File: src/rtl/ifetch_pkg.sv
// ifetch_pkg: shared constants, fetch-entry type and counter sizing for the fetch queue
package ifetch_pkg;
  localparam logic [31:0] NOP_INSTR = 32'h0000_0013;
  typedef struct packed {
    logic [31:0] pc;
    logic [31:0] instr;
  } fetch_entry_t;
  function automatic int cnt_w(input int depth);
    return $clog2(depth) + 1;
  endfunction
endpackage

File: src/rtl/sync_fifo.sv
// sync_fifo: power-of-2 deep synchronous FIFO with flush and occupancy count
module sync_fifo
  import ifetch_pkg::*;
#(
  parameter int DEPTH = 4,
  parameter int DW = 32
) (
  input  logic clk,
  input  logic rst,
  input  logic flush_i,
  input  logic push_i,
  input  logic pop_i,
  input  logic [DW-1:0] wdata_i,
  output logic [DW-1:0] rdata_o,
  output logic [cnt_w(DEPTH)-1:0] cnt_o
);
  localparam int AW = $clog2(DEPTH);
  logic [DW-1:0] mem_q [DEPTH];
  logic [AW-1:0] rd_q, wr_q;
  logic [AW:0] cnt_q;
  always_ff @(posedge clk) begin
    if (rst || flush_i) begin
      rd_q <= '0;
      wr_q <= '0;
      cnt_q <= '0;
    end else begin
      if (push_i) mem_q[wr_q] <= wdata_i;
      wr_q <= wr_q + AW'(push_i);
      rd_q <= rd_q + AW'(pop_i);
      cnt_q <= cnt_q + (AW+1)'(push_i) - (AW+1)'(pop_i);
    end
  end
  assign rdata_o = mem_q[rd_q];
  assign cnt_o = cnt_q;
endmodule

File: src/rtl/ifetch_queue.sv
// ifetch_queue: in-order I-mem request issue, PC tagging and decode buffering with redirect flush.
// Define IFETCH_PERF_EN to add perf_stall_cnt/perf_flush_cnt outputs.
module ifetch_queue
  import ifetch_pkg::*;
#(
  parameter int WIDTH = 32,
  parameter int ILEN = 32,
  parameter int DEPTH = 4
) (
  input  logic clk,
  input  logic rst,
  input  logic [WIDTH-1:0] pc_addr,
  output logic pc_hold,
  input  logic redirect,
  output logic mem_req_valid,
  input  logic mem_req_ready,
  output logic [WIDTH-1:0] mem_req_addr,
  input  logic mem_rsp_valid,
  input  logic [ILEN-1:0] mem_rsp_data,
  output logic dec_valid,
  input  logic dec_ready,
  output logic [ILEN-1:0] dec_instr,
  output logic [WIDTH-1:0] dec_pc
`ifdef IFETCH_PERF_EN
  ,
  output logic [31:0] perf_stall_cnt,
  output logic [31:0] perf_flush_cnt
`endif
);
  localparam int CW = cnt_w(DEPTH);
  typedef struct packed {
    logic [WIDTH-1:0] pc;
    logic [ILEN-1:0] instr;
  } entry_t;
  logic [CW-1:0] inflight_q, inflight_d, drop_q, drop_d, buf_cnt, tag_cnt;
  logic [CW+1:0] reserved;
  logic fire, rsp_ok, rsp_keep, dec_pop;
  logic [WIDTH-1:0] rsp_pc;
  entry_t rsp_entry, head;
  // Every slot that may still land in the buffer (or be dropped) holds a credit
  assign reserved = (CW+2)'(buf_cnt) + (CW+2)'(inflight_q) + (CW+2)'(drop_q);
  assign mem_req_valid = !rst && !redirect && reserved < (CW+2)'(DEPTH);
  assign fire = mem_req_valid && mem_req_ready;
  assign pc_hold = rst || (!fire && !redirect);
  assign mem_req_addr = pc_addr;
  assign rsp_ok = mem_rsp_valid && (inflight_q != '0 || drop_q != '0);
  assign rsp_keep = rsp_ok && drop_q == '0 && !redirect;
  assign rsp_entry = '{pc: rsp_pc, instr: mem_rsp_data};
  assign dec_valid = !rst && !redirect && buf_cnt != '0;
  assign dec_pop = dec_valid && dec_ready;
  assign dec_pc = head.pc;
  assign dec_instr = dec_valid ? head.instr : ILEN'(NOP_INSTR);
  always_comb begin
    inflight_d = redirect ? '0 : inflight_q + CW'(fire) - CW'(rsp_keep);
    drop_d = redirect ? drop_q + inflight_q - CW'(rsp_ok) : drop_q - CW'(rsp_ok && drop_q != '0);
  end
  always_ff @(posedge clk) begin
    if (rst) begin
      inflight_q <= '0;
      drop_q <= '0;
    end else begin
      inflight_q <= inflight_d;
      drop_q <= drop_d;
    end
  end
  // Tag queue survives redirect: dropped responses still need to retire their tags
  sync_fifo #(.DEPTH(DEPTH), .DW(WIDTH)) u_tag (
    .clk(clk), .rst(rst), .flush_i(1'b0), .push_i(fire), .pop_i(rsp_ok),
    .wdata_i(pc_addr), .rdata_o(rsp_pc), .cnt_o(tag_cnt)
  );
  sync_fifo #(.DEPTH(DEPTH), .DW($bits(entry_t))) u_buf (
    .clk(clk), .rst(rst), .flush_i(redirect), .push_i(rsp_keep), .pop_i(dec_pop),
    .wdata_i(rsp_entry), .rdata_o(head), .cnt_o(buf_cnt)
  );
  always_ff @(posedge clk) begin
    if (!rst) begin
      assert (!(mem_rsp_valid && !rsp_ok))
        else $error("ifetch_queue: response with nothing outstanding");
      assert (tag_cnt == inflight_q + drop_q)
        else $error("ifetch_queue: tag queue out of step with counters");
    end
  end
`ifdef IFETCH_PERF_EN
  logic [31:0] stall_q, flush_q;
  always_ff @(posedge clk) begin
    if (rst) begin
      stall_q <= '0;
      flush_q <= '0;
    end else begin
      stall_q <= stall_q + 32'(!redirect && !fire);
      flush_q <= flush_q + 32'(redirect);
    end
  end
  assign perf_stall_cnt = stall_q;
  assign perf_flush_cnt = flush_q;
`endif
endmodule

File: config.mk
export PLATFORM = ihp-sg13g2
export DESIGN_NAME = ifetch_queue
export DESIGN_NICKNAME = d
export VERILOG_FILES = /design/src/rtl/ifetch_pkg.sv /design/src/rtl/sync_fifo.sv /design/src/rtl/ifetch_queue.sv
export SDC_FILE = /design/constraint.sdc
export NUM_CORES = 1
export LEC_CHECK = 0
export ABC_AREA = 1
export BUFFER_PORTS_ARGS = -buffer_cell sg13g2_buf_2
export CAP_MARGIN = 20
export CELL_PAD_IN_SITES_DETAIL_PLACEMENT = 0
export CELL_PAD_IN_SITES_GLOBAL_PLACEMENT = 1
export CORE_ASPECT_RATIO = 1.1
export CORE_MARGIN = 30
export CORE_UTILIZATION = 47
export DETAILED_ROUTE_END_ITERATION = 7
export GPL_ROUTABILITY_DRIVEN = 0
export PLACE_DENSITY = 0.92
export SYNTH_ARGS = -nofsm -noshare
export SYNTH_HDL_FRONTEND = slang
export SYNTH_SLANG_ARGS = --single-unit
File: constraint.sdc
create_clock -name clk -period 1.4 [get_ports clk]
set_input_delay 0.14 -clock clk [delete_from_list [all_inputs] [get_ports clk]]
set_output_delay 0.14 -clock clk [all_outputs]
set_load 0.05 [all_outputs]
==> run_results.csv, run 1 <==
group,metric,value,unit
clocking,cts-htree-levels,3,
run_status,status,"finished, violations left",
clocking,cts_tree,"done",
place,place_ws,-84.4,ps
pwr,seqPwrFrac,0.547,
critical_path,reg2reg_from,"drop_q[2]",
clocking,cts-root-buf,"buf_16",
clocking,clk_pin_slew,20,ps
critical_path,r2r-end,"u_tag.mem_q[3][5]",
drt,drc,0,
global_route,grt_max_degree,9,
sta,setup_viol,10,
logic_synthesis,synth.distinct_cells,29,
global_route,grt-ovfl-total,0,
critical_path,crit_slowest_cell,"dfrbpq_2",
critical_path,slowest_delay,190,ps
finish,antenna_cells,0,
finish,fin_area,47700,um2
sta,fmax,0.696,GHz
sta,hold_viol,0,
critical_path,path_class,"register to register",
finish,drive_gt1_frac,0.201,
pwr,leakage,1910,nW
run_status,failed_checks,"negative setup slack",
drt,avgRoutedWirePerCell,24.9,um
sta,slew_viol_final,0,
critical_path,path_cells,"nand2b_1 -> nor3_2 -> nand2_2 -> nor2_2 -> nand2_2 -> buf_8 -> nor2_2 -> nand2_2 -> buf_8 -> buf_16 -> buf_1 -> o21ai_1",
place,place_hpwl,54200,um
critical_path,critPathLaunchType,"register",
sta,fin_crit,1440,ps
sta,worstMarginPinSlew,303,ps
floorplanning,start_util,0.477,
sta,drv_fanout,0,
pwr,p_clk_frac,0.315,
pwr,intPower,26.0,mW
finish,seqCellArea,19700,um2
finish,postLayoutCoreUtil,0.665,
logic_synthesis,syn_inst,2144,
drt,first_iter_violations,846,
finish,layout.nets,3029,
logic_synthesis,syn-cell-area,34300,um2
floorplanning,taps,0,
floorplanning,core_area,71800,um2
floorplanning,die_y,343,um
logic_synthesis,avgSynthCellArea,16.0,um2
drt,drtPass1Iterations,5,
finish,areaGrowthSynthToFinish,39.4,%
worst_hold_path,hp-class,"input port to register",
critical_path,crit_path_frequent_cell,"nand2_2",
critical_path,required,1540,ps
clocking,numClockSinks,401,
worst_hold_path,whs_endpoint,"u_buf.mem_q[2][17]",
finish,layout_commonest_cell,"nand2_1",
critical_path,critPathMaxFanout,8,
logic_synthesis,yosys_warnings,1,
place,io_buffer_count,168,
clocking,cts_buffer_depth,3,
logic_synthesis,synth-seq-cells,401,
sta,fin_tns_setup,-148,ps
global_route,grt_pass1_vias,16500,
critical_path,crit_arrival,1580,ps
floorplanning,dieWidth,317,um
finish,n_fill_cell,3315,
sta,worst_slew_margin_rel,0.879,
global_route,grt.total_usage,0.0818,
drt,num_vias,16700,
critical_path,worst_setup_path_end_kind,"register",
floorplanning,pin_count,169,
logic_synthesis,seq_area_frac_synth,0.573,
drt,antenna_left,0,
sta,fin_worst_skew,8.68,ps
sta,whs,102,ps
clocking,clk_latency,280,ps
pwr,vdd_drop_max,44.8,mV
floorplanning,die_area,109000,um2
global_route,grt_pass1_wl,109000,um
worst_hold_path,hold_depth,3,
critical_path,reg2reg_slack,-40,ps
global_route,antenna_found_initial,0,
job,cap_violations,0,
sta,fin_ws,-37.6,ps
floorplanning,rows,74,
pwr,p_comb_frac,0.138,
finish,final_cell_mix,"491 x nand2_1, 426 x o21ai_1, 401 x tiehi",
critical_path,ff2ff_path_depth,12,
pwr,cellPowerDensity,682,nW/um2
sta,finalCritPeriodShare,1.03,
place,place_area,40300,um2
drt,viasPerCell,5.63,
clocking,cts_buffers,60,
finish,multi_input_area,12300,um2
worst_hold_path,hp-start,"mem_rsp_data[17]",
pwr,netSwitchingFraction,0.202,
drt,routed_wl,73800,um
pwr,p_switching,6.57,mW
sta,rsz0062_at_grt,"yes",
[cell type report]
type                    instances  share of cell area
flip-flops and latches        401               0.412
multi-input cells            1393               0.257
repair buffers                543               0.188
clock buffers                  66              0.0627
tie cells                     401              0.0610
inverters                     159              0.0188
clock inverters                 1            0.000114
[state kept, by name (all words and copies together) (netlist names)]
register,cells
u_buf.rd_q,2
u_tag.rd_q,2
u_buf.mem_q,256
inflight_q,3
u_tag.wr_q,2
drop_q,3
u_buf.cnt_o,3
u_buf.wr_q,2
u_tag.mem_q,128
[per-stage QoR]
step	instances	power (mW)
final	2964	32.5
after CTS	2924	32.3
after detailed placement	2851	21.6
after global placement	2849	21.4
after global routing	2964	33.6
after floorplan	2544	20.2
[worst max path at each step]
stage / from / end / slack [ps]
after detailed placement: inflight_q[0] / u_buf.mem_q[2][38] / -80
after CTS: u_buf.rd_q[0] / dec_instr[22] / -60
after global placement: inflight_q[0] / u_buf.mem_q[2][42] / -10
final: drop_q[2] / u_tag.mem_q[3][5] / -40
after global routing: u_buf.rd_q[0] / dec_instr[22] / -130
after floorplan: rst / dec_instr[21] / -130
[Yosys cell counts, drive strengths merged]
master	count	share of area
a21oi	201	0.053
a21o	4	0.0015
inv	159	0.025
xor2	1	0.00042
tiehi	1	0.00021
nor2	25	0.0056
nand2	549	0.12
a22oi	64	0.020
xnor2	5	0.0021
buf	190	0.056
o21ai	426	0.11
and2	1	0.00026
nand4	1	0.00032
nor3	11	0.0031
nand2b	60	0.016
or4	1	0.00042
dfrbpq	401	0.57
nor2b	3	0.00079
nand3	40	0.011
a221oi	1	0.00042
[logic make-up (layout without fill, tap and decap cells)]
logic type / after synthesis / count (layout) / synth area share
AOI/OAI and AO/OA: 696 / 696 / 0.188
xor gates and xnor gates: 6 / 6 / 0.00254
buffers and inverters: 349 / 769 / 0.0818
DFF: 401 / 401 / 0.573
other: 1 / 401 / 0.000212
and+or+nand+nor: 691 / 691 / 0.154
[what timing repair did]
action	4_1_cts	5_1_grt
setup buffers	6	41
hold buffers	0	0
pin swaps	39	76
setup endpoints to repair	301	334
gates resized for setup	230	293
[worst max-delay path: cells and delay by family (launching register included)]
family	cells	cell delay, ps
compound gates	1	110
buf+inv	4	380
flops	1	190
simple gates	7	640
[routing by layer]
layer,GRT usage,routed length [um],up-vias
Metal3,0.130,31100,462
Metal5,0,0,-
Metal1,-,-,8636
Metal4,0.000820,2790,0
Metal2,0.205,40000,7576
[power by group through the flow]
stage	registers, mW	clock network, mW	logic (mW)
after floorplan	17.7	0	2.52
after global placement	17.8	0	3.61
after detailed placement	17.9	0	3.70
after CTS	17.8	10.3	4.18
after global routing	17.9	10.8	4.94
final	17.8	10.3	4.50
Note: power is estimated with default switching activity, not from simulation.
==> inputs of run 2 (changes only) <==
--- a/config.mk
+++ b/config.mk
@@ -5,14 +5,13 @@
 export SDC_FILE = /design/constraint.sdc
 export NUM_CORES = 1
 export LEC_CHECK = 0
-export ABC_AREA = 1
 export BUFFER_PORTS_ARGS = -buffer_cell sg13g2_buf_2
 export CAP_MARGIN = 20
 export CELL_PAD_IN_SITES_DETAIL_PLACEMENT = 0
 export CELL_PAD_IN_SITES_GLOBAL_PLACEMENT = 1
 export CORE_ASPECT_RATIO = 1.1
 export CORE_MARGIN = 30
-export CORE_UTILIZATION = 47
+export CORE_UTILIZATION = 51
 export DETAILED_ROUTE_END_ITERATION = 7
 export GPL_ROUTABILITY_DRIVEN = 0
 export PLACE_DENSITY = 0.92
==> run 2 against run 1 <==
Compared with the run above: the run still ends with negative setup slack unresolved; sequential share of layout area increased by 4.2 points; clock skew grew 3.1 ps; non-clock buffer count fell by 166; cell count down 36%; register-to-register slack lost 80 ps; fmax fell by 5.3%; clock power down 6%; clock-buffer cell count did not move; area after synthesis is 2.5% lower; sequential power fell by 2%; largest cell class unchanged; largest power group unchanged; highest routed layer is now Metal5.
==> run_results.csv, run 2 <==
group,metric,value,unit
logic_synthesis,yosys_warnings,1,
finish,fin_area,43400,um2
logic_synthesis,yosys.area.top_type,"dfrbpq_1",
critical_path,slowest_delay,190,ps
logic_synthesis,yosysMostFrequentCell,"dfrbpq_1",
pwr,seqPwrFrac,0.575,
finish,layout_top_registers,"u_buf.mem_q: 256 flops, u_tag.mem_q: 128 flops",
pwr,netSwitchingFraction,0.174,
critical_path,cp.buffers_inverters,6,
drt,avgRoutedWirePerCell,32.5,um
logic_synthesis,syn_inst,1172,
finish,drive_gt1_frac,0.195,
critical_path,crit_arrival,1730,ps
worst_hold_path,hp-class,"input port to register",
critical_path,cp_top_family,"buffers and inverters",
clocking,numClockSinks,401,
floorplanning,die_area,99800,um2
critical_path,crit_path_frequent_cell,"buf_8",
clocking,cts-htree-levels,3,
finish,largest_reg_flops,256,
finish,final_cell_mix,"401 x tiehi, 393 x dfrbpq_1, 385 x mux2_1",
drt,viasPerCell,5.75,
worst_hold_path,hp-start,"mem_rsp_data[14]",
floorplanning,rows,70,
critical_path,worst_setup_path_end_kind,"register",
floorplanning,dieWidth,304,um
floorplanning,taps,0,
global_route,grt_max_degree,9,
job,cap_violations,0,
finish,layout_commonest_cell,"tiehi",
place,dp_cells,1758,
finish,multi_input_area,12300,um2
finish,areaGrowthSynthToFinish,29.8,%
drt,antenna_left,0,
drt,routed_wl,61600,um
clocking,clk_latency,340,ps
worst_hold_path,whs_endpoint,"u_buf.mem_q[3][14]",
logic_synthesis,synth-seq-cells,401,
sta,fin_worst_skew,11.8,ps
place,io_buffer_count,168,
sta,fin_ws,-118,ps
sta,hold_viol,0,
place,place_area,38100,um2
finish,postLayoutCoreUtil,0.673,
clocking,clk_pin_slew,30,ps
critical_path,path_depth,11,
floorplanning,die_y,328,um
floorplanning,pin_count,169,
finish,layout.nets,1962,
finish,n_fill_cell,2644,
sta,whs,37.4,ps
pwr,cellPowerDensity,700,nW/um2
sta,fin_tns_setup,-11870,ps
floorplanning,core_area,64400,um2
run_status,failed_checks,"negative setup slack",
sta,setup_viol,210,
global_route,grt_pass1_vias,12100,
floorplanning,start_util,0.519,
sta,fin_crit,1520,ps
drt,num_vias,10900,
drt,dr_wl_metal4,763,um
pwr,vdd_drop_max,8.68,mV
drt,drtPass1Iterations,4,
logic_synthesis,synth_area_leaders,"dfrbpq_1 59%, mux2_1 21%, mux4_1 11%",
drt,drc,0,
logic_synthesis,syn-cell-area,33400,um2
pwr,leakage,1720,nW
critical_path,path_cells,"buf_8 -> a21o_1 -> a22oi_1 -> o21ai_1 -> buf_2 -> buf_1 -> buf_4 -> nor3_2 -> buf_8 -> buf_16 -> mux2_1",
critical_path,critPathMaxFanout,8,
clocking,cts-root-buf,"buf_8",
sta,worstMarginPinSlew,338,ps
logic_synthesis,avgSynthCellArea,28.5,um2
sta,rsz0062_at_grt,"yes",
sta,finalCritPeriodShare,1.08,
run_status,status,"finished, violations left",
pwr,intPower,25.1,mW
logic_synthesis,synth_flop_cell,"dfrbpq_1",
global_route,grt.total_usage,0.0776,
critical_path,critPathLaunchType,"register",
critical_path,required,1610,ps
worst_hold_path,hold_depth,2,
critical_path,crit_slowest_cell,"dfrbpq_2",
sta,slew_viol_final,0,
pwr,finalPower,30.4,mW
sta,fmax,0.659,GHz
clocking,cts_tree,"done",
drt,wl_metal3,26300,um
drt,wl_metal2,34500,um
finish,largest_register,"u_buf.mem_q",
finish,fin_cells,1897,
place,place_hpwl,45100,um
sta,worst_slew_margin_rel,0.865,
pwr,p_comb_frac,0.108,
global_route,grt_pass1_wl,90900,um
pwr,p_clk_frac,0.318,
critical_path,reg2reg_from,"drop_q[0]",
critical_path,path_class,"register to register",
global_route,grt-ovfl-total,0,
critical_path,r2r-end,"u_tag.mem_q[3][2]",
finish,seqCellArea,19700,um2
logic_synthesis,ys_top_cells_by_count,"401 x dfrbpq_1, 385 x mux2_1, 96 x mux4_1",
logic_synthesis,synth.distinct_cells,32,
drt,first_iter_violations,428,
clocking,cts_buffers,60,
critical_path,reg2reg_slack,-120,ps
logic_synthesis,seq_area_frac_synth,0.588,
place,place_ws,-37.9,ps
finish,antenna_cells,0,
critical_path,ff2ff_path_depth,11,
global_route,antenna_found_initial,0,
logic_synthesis,yosysTopAreaCellShare,0.588,
sta,drv_fanout,0,
pwr,p_switching,5.28,mW
clocking,cts_buffer_depth,3,
-- run 2: cell types whose count changed in the layout (fill, tap and decap cells not counted), moves of 91 or more --
cell	previous run	this run
buf_1	149	58
a21oi_1	155	6
mux2_1	0	385
inv_1	149	13
o21ai_1	426	9
mux4_1	0	96
nand2_1	491	9
-- run 2: metal layers --
metal | up-vias | global-route usage | share of wire
Metal4 | 4 | 0.000385 | 0.012
Metal3 | 147 | 0.123 | 0.43
Metal5 | - | 0 | 0.000081
Metal2 | 4991 | 0.194 | 0.56
Metal1 | 5760 | - | -
-- run 2: cell type report --
type / count / area share
sequential: 401 / 0.453
multi-input combinational: 639 / 0.284
timing repair buffer: 377 / 0.130
tie: 401 / 0.0671
clock buffer: 66 / 0.0645
inverter: 12 / 0.00151
clock inverter: 1 / 0.000126
-- run 2: worst max-delay path by stage --
stage / startpoint / endpoint / slack (ps)
after CTS: drop_q[0] / pc_hold / -90
after global routing: drop_q[0] / u_tag.mem_q[0][11] / -170
after detailed placement: drop_q[0] / u_buf.mem_q[0][6] / -40
final: drop_q[0] / u_tag.mem_q[3][2] / -120
after floorplan: inflight_q[2] / u_tag.mem_q[0][10] / -30
after global placement: drop_q[0] / u_buf.mem_q[0][5] / -30
-- run 2: worst register-to-register path, delay by kind of cell, from the launching register on --
| family | cells | stage delay, ps |
|---|---|---|
| muxes | 1 | 160 |
| DFF | 1 | 190 |
| and+or+nand+nor | 1 | 130 |
| buffers and inverters | 6 | 600 |
| AOI/OAI and AO/OA | 3 | 330 |
-- run 2: what timing repair did --
| item | CTS | global route |
|---|---|---|
| hold endpoints to repair | 88 | 27 |
| setup buffers | 7 | 22 |
| endpoints found under the setup margin | 80 | 387 |
| pin swaps | 5 | 9 |
| hold buffers | 31 | 12 |
| resized for setup | 101 | 89 |
-- run 2: kinds of logic after synthesis --
logic type / share of synthesized area
AO/OA/AOI/OAI: 0.00912
buffers and inverters: 0.0450
XOR/XNOR: 0.00522
multiplexers: 0.319
other: 0.000217
flip-flops: 0.588
AND/OR/NAND/NOR: 0.0335
-- run 2: power groups by stage --
stage	combinational, mW	clock [mW]	sequential, mW
finish	3.26	9.65	17.4
global route	3.49	10.1	17.5
CTS	3.19	9.73	17.4
detailed placement	3.04	0	17.6
global placement	3.00	0	17.5
floorplan	2.28	0	17.4
==> inputs of run 3 (changes only) <==
--- a/config.mk
+++ b/config.mk
@@ -15,6 +15,7 @@
 export DETAILED_ROUTE_END_ITERATION = 7
 export GPL_ROUTABILITY_DRIVEN = 0
 export PLACE_DENSITY = 0.92
+export SETUP_SLACK_MARGIN = 0.3
 export SYNTH_ARGS = -nofsm -noshare
 export SYNTH_HDL_FRONTEND = slang
 export SYNTH_SLANG_ARGS = --single-unit
==> constraint.sdc (replaced) <==
create_clock -name clk -period 1.55 [get_ports clk]
set_input_delay 0.155 -clock clk [delete_from_list [all_inputs] [get_ports clk]]
set_output_delay 0.155 -clock clk [all_outputs]
set_load 0.05 [all_outputs]
==> run 3 against run 2 <==
Compared with the run above: the flow now finishes without violations; sequential cell count did not move; via count is 4.0% higher; die area did not move; clock skew up 4.8 ps; sequential share of layout area is 3.3 points lower; non-clock buffer count grew 70; sequential power is 9% lower; core utilization grew 5.3 points; critical endpoint is now u_tag.mem_q[2][12]; largest cell class unchanged; highest routed layer is now Metal4.
==> run_results.csv, run 3 (same netlist as run 2, synthesis figures left out) <==
group,metric,value,unit
sta,whs,44.1,ps
critical_path,worst_setup_path_end_kind,"register",
sta,drv_fanout,0,
sta,slew_viol_final,0,
global_route,grt_pass1_wl,91900,um
worst_hold_path,whs_endpoint,"u_tag.mem_q[3][19]",
finish,areaGrowthSynthToFinish,40.0,%
worst_hold_path,hp-class,"input port to register",
sta,rsz0062_at_grt,"yes",
sta,fmax,0.663,GHz
floorplanning,die_y,328,um
critical_path,required,1760,ps
finish,layout_commonest_cell,"tiehi",
global_route,grt.total_usage,0.0787,
finish,largest_reg_flops,256,
clocking,cts_buffer_depth,3,
global_route,grt_use_metal4,0,
sta,fin_worst_skew,16.6,ps
pwr,leakage,1620,nW
floorplanning,start_util,0.519,
global_route,grt_pass1_vias,12100,
worst_hold_path,hold_depth,2,
pwr,cellPowerDensity,596,nW/um2
critical_path,reg2reg_slack,40,ps
critical_path,cp_top_family,"buffers and inverters",
drt,first_iter_violations,519,
critical_path,path_cells,"or2_1 -> a22oi_1 -> o21ai_1 -> buf_2 -> buf_8 -> nor3_2 -> buf_8 -> buf_16 -> mux2_1",
critical_path,ff2ff_path_depth,9,
critical_path,crit_slowest_cell,"dfrbpq_2",
finish,antenna_cells,0,
critical_path,slowest_delay,190,ps
drt,num_vias,11300,
place,place_hpwl,44000,um
finish,layout.nets,2032,
sta,setup_viol,0,
finish,fin_area,46700,um2
job,cap_violations,0,
drt,routed_wl,65400,um
critical_path,r2r-end,"u_tag.mem_q[2][12]",
drt,antenna_left,0,
sta,hold_viol,0,
finish,final_cell_mix,"401 x tiehi, 392 x dfrbpq_1, 385 x mux2_1",
global_route,grt-ovfl-total,0,
sta,worstMarginPinSlew,409,ps
floorplanning,core_area,64400,um2
clocking,cts-htree-levels,3,
clocking,clk_latency,340,ps
clocking,numClockSinks,401,
floorplanning,rows,70,
finish,layout_top_registers,"u_buf.mem_q: 256 flops, u_tag.mem_q: 128 flops",
worst_hold_path,hp-start,"pc_addr[19]",
drt,viasPerCell,5.76,
critical_path,path_class,"register to register",
sta,fin_crit,1510,ps
pwr,vdd_drop_max,8.70,mV
clocking,cts-root-buf,"buf_8",
global_route,grt_most_used_layer,"Metal2",
drt,drc,0,
floorplanning,die_area,99800,um2
finish,drive_gt1_frac,0.221,
drt,avgRoutedWirePerCell,33.2,um
clocking,cts_buffers,60,
global_route,use_metal2,0.200,
critical_path,crit_path_frequent_cell,"buf_8",
sta,worst_slew_margin_rel,0.837,
global_route,grt_max_degree,9,
clocking,clk_pin_slew,30,ps
global_route,antenna_found_initial,0,
clocking,cts_tree,"done",
global_route,grt_util_metal3,0.123,
critical_path,crit_arrival,1720,ps
pwr,finalPower,27.9,mW
place,place_area,38100,um2
floorplanning,pin_count,169,
drt,drtPass1Iterations,4,
critical_path,critPathLaunchType,"register",
finish,largest_register,"u_buf.mem_q",
run_status,status,"completed",
place,io_buffer_count,168,
critical_path,critPathMaxFanout,8,
critical_path,reg2reg_from,"drop_q[1]",
floorplanning,taps,0,
critical_path,cp.buffers_inverters,4,
floorplanning,dieWidth,304,um
sta,finalCritPeriodShare,0.973,
## run 3: how the worst max path moves through the flow
stage,startpoint,endpoint,cells after the start
floorplan,inflight_q[2],u_tag.mem_q[0][10],9
global placement,redirect,u_tag.mem_q[3][18],9
detailed placement,redirect,u_tag.mem_q[3][20],9
CTS,u_buf.cnt_o[0],pc_hold,6
global route,u_buf.cnt_o[0],pc_hold,6
finish,drop_q[1],u_tag.mem_q[2][12],9
## run 3: layout make-up
type                            count  area, um2
Multi-Input combinational cell    639      12300
Clock inverter                      1       5.44
Timing Repair Buffer              447       8970
Tie cell                          401       2910
Sequential cell                   401      19700
Clock buffer                       66       2800
Fill cell                        2320      17700
Inverter                           12       65.3
## run 3: metrics by stage
| step | utilization | std cells | worst slack (ps) | setup TNS [ps] |
|---|---|---|---|---|
| floorplan | - | 1572 | 122 | 0 |
| global placement | 0.592 | 1754 | 43.8 | 0 |
| detailed placement | 0.592 | 1754 | -14.6 | -90.8 |
| CTS | 0.684 | 1900 | 75.7 | 0 |
| global route | 0.726 | 1967 | 0.880 | 0 |
| finish | 0.726 | 1967 | 42.3 | 0 |
## run 3: timing repair
item / CTS / global route
gates cloned: 0 / 0
setup buffers: 54 / 46
hold buffers: 25 / 21
pin swaps: 26 / 35
endpoints found under the hold margin: 59 / 55
setup endpoints to repair: 450 / 451
gates resized for setup: 253 / 199
## run 3: report_power, final
part | total [mW] | internal (mW) | switching (mW)
combinational | 3.32 | 1.83 | 1.49
clock | 8.77 | 5.73 | 3.04
sequential | 15.8 | 15.4 | 0.377
## run 3: layer usage
| layer | vias to the layer above | routed length [um] |
|---|---|---|
| Metal2 | 5245 | 37100 |
| Metal5 | - | 0 |
| Metal1 | 5903 | - |
| Metal3 | 189 | 27000 |
| Metal4 | 0 | 1280 |
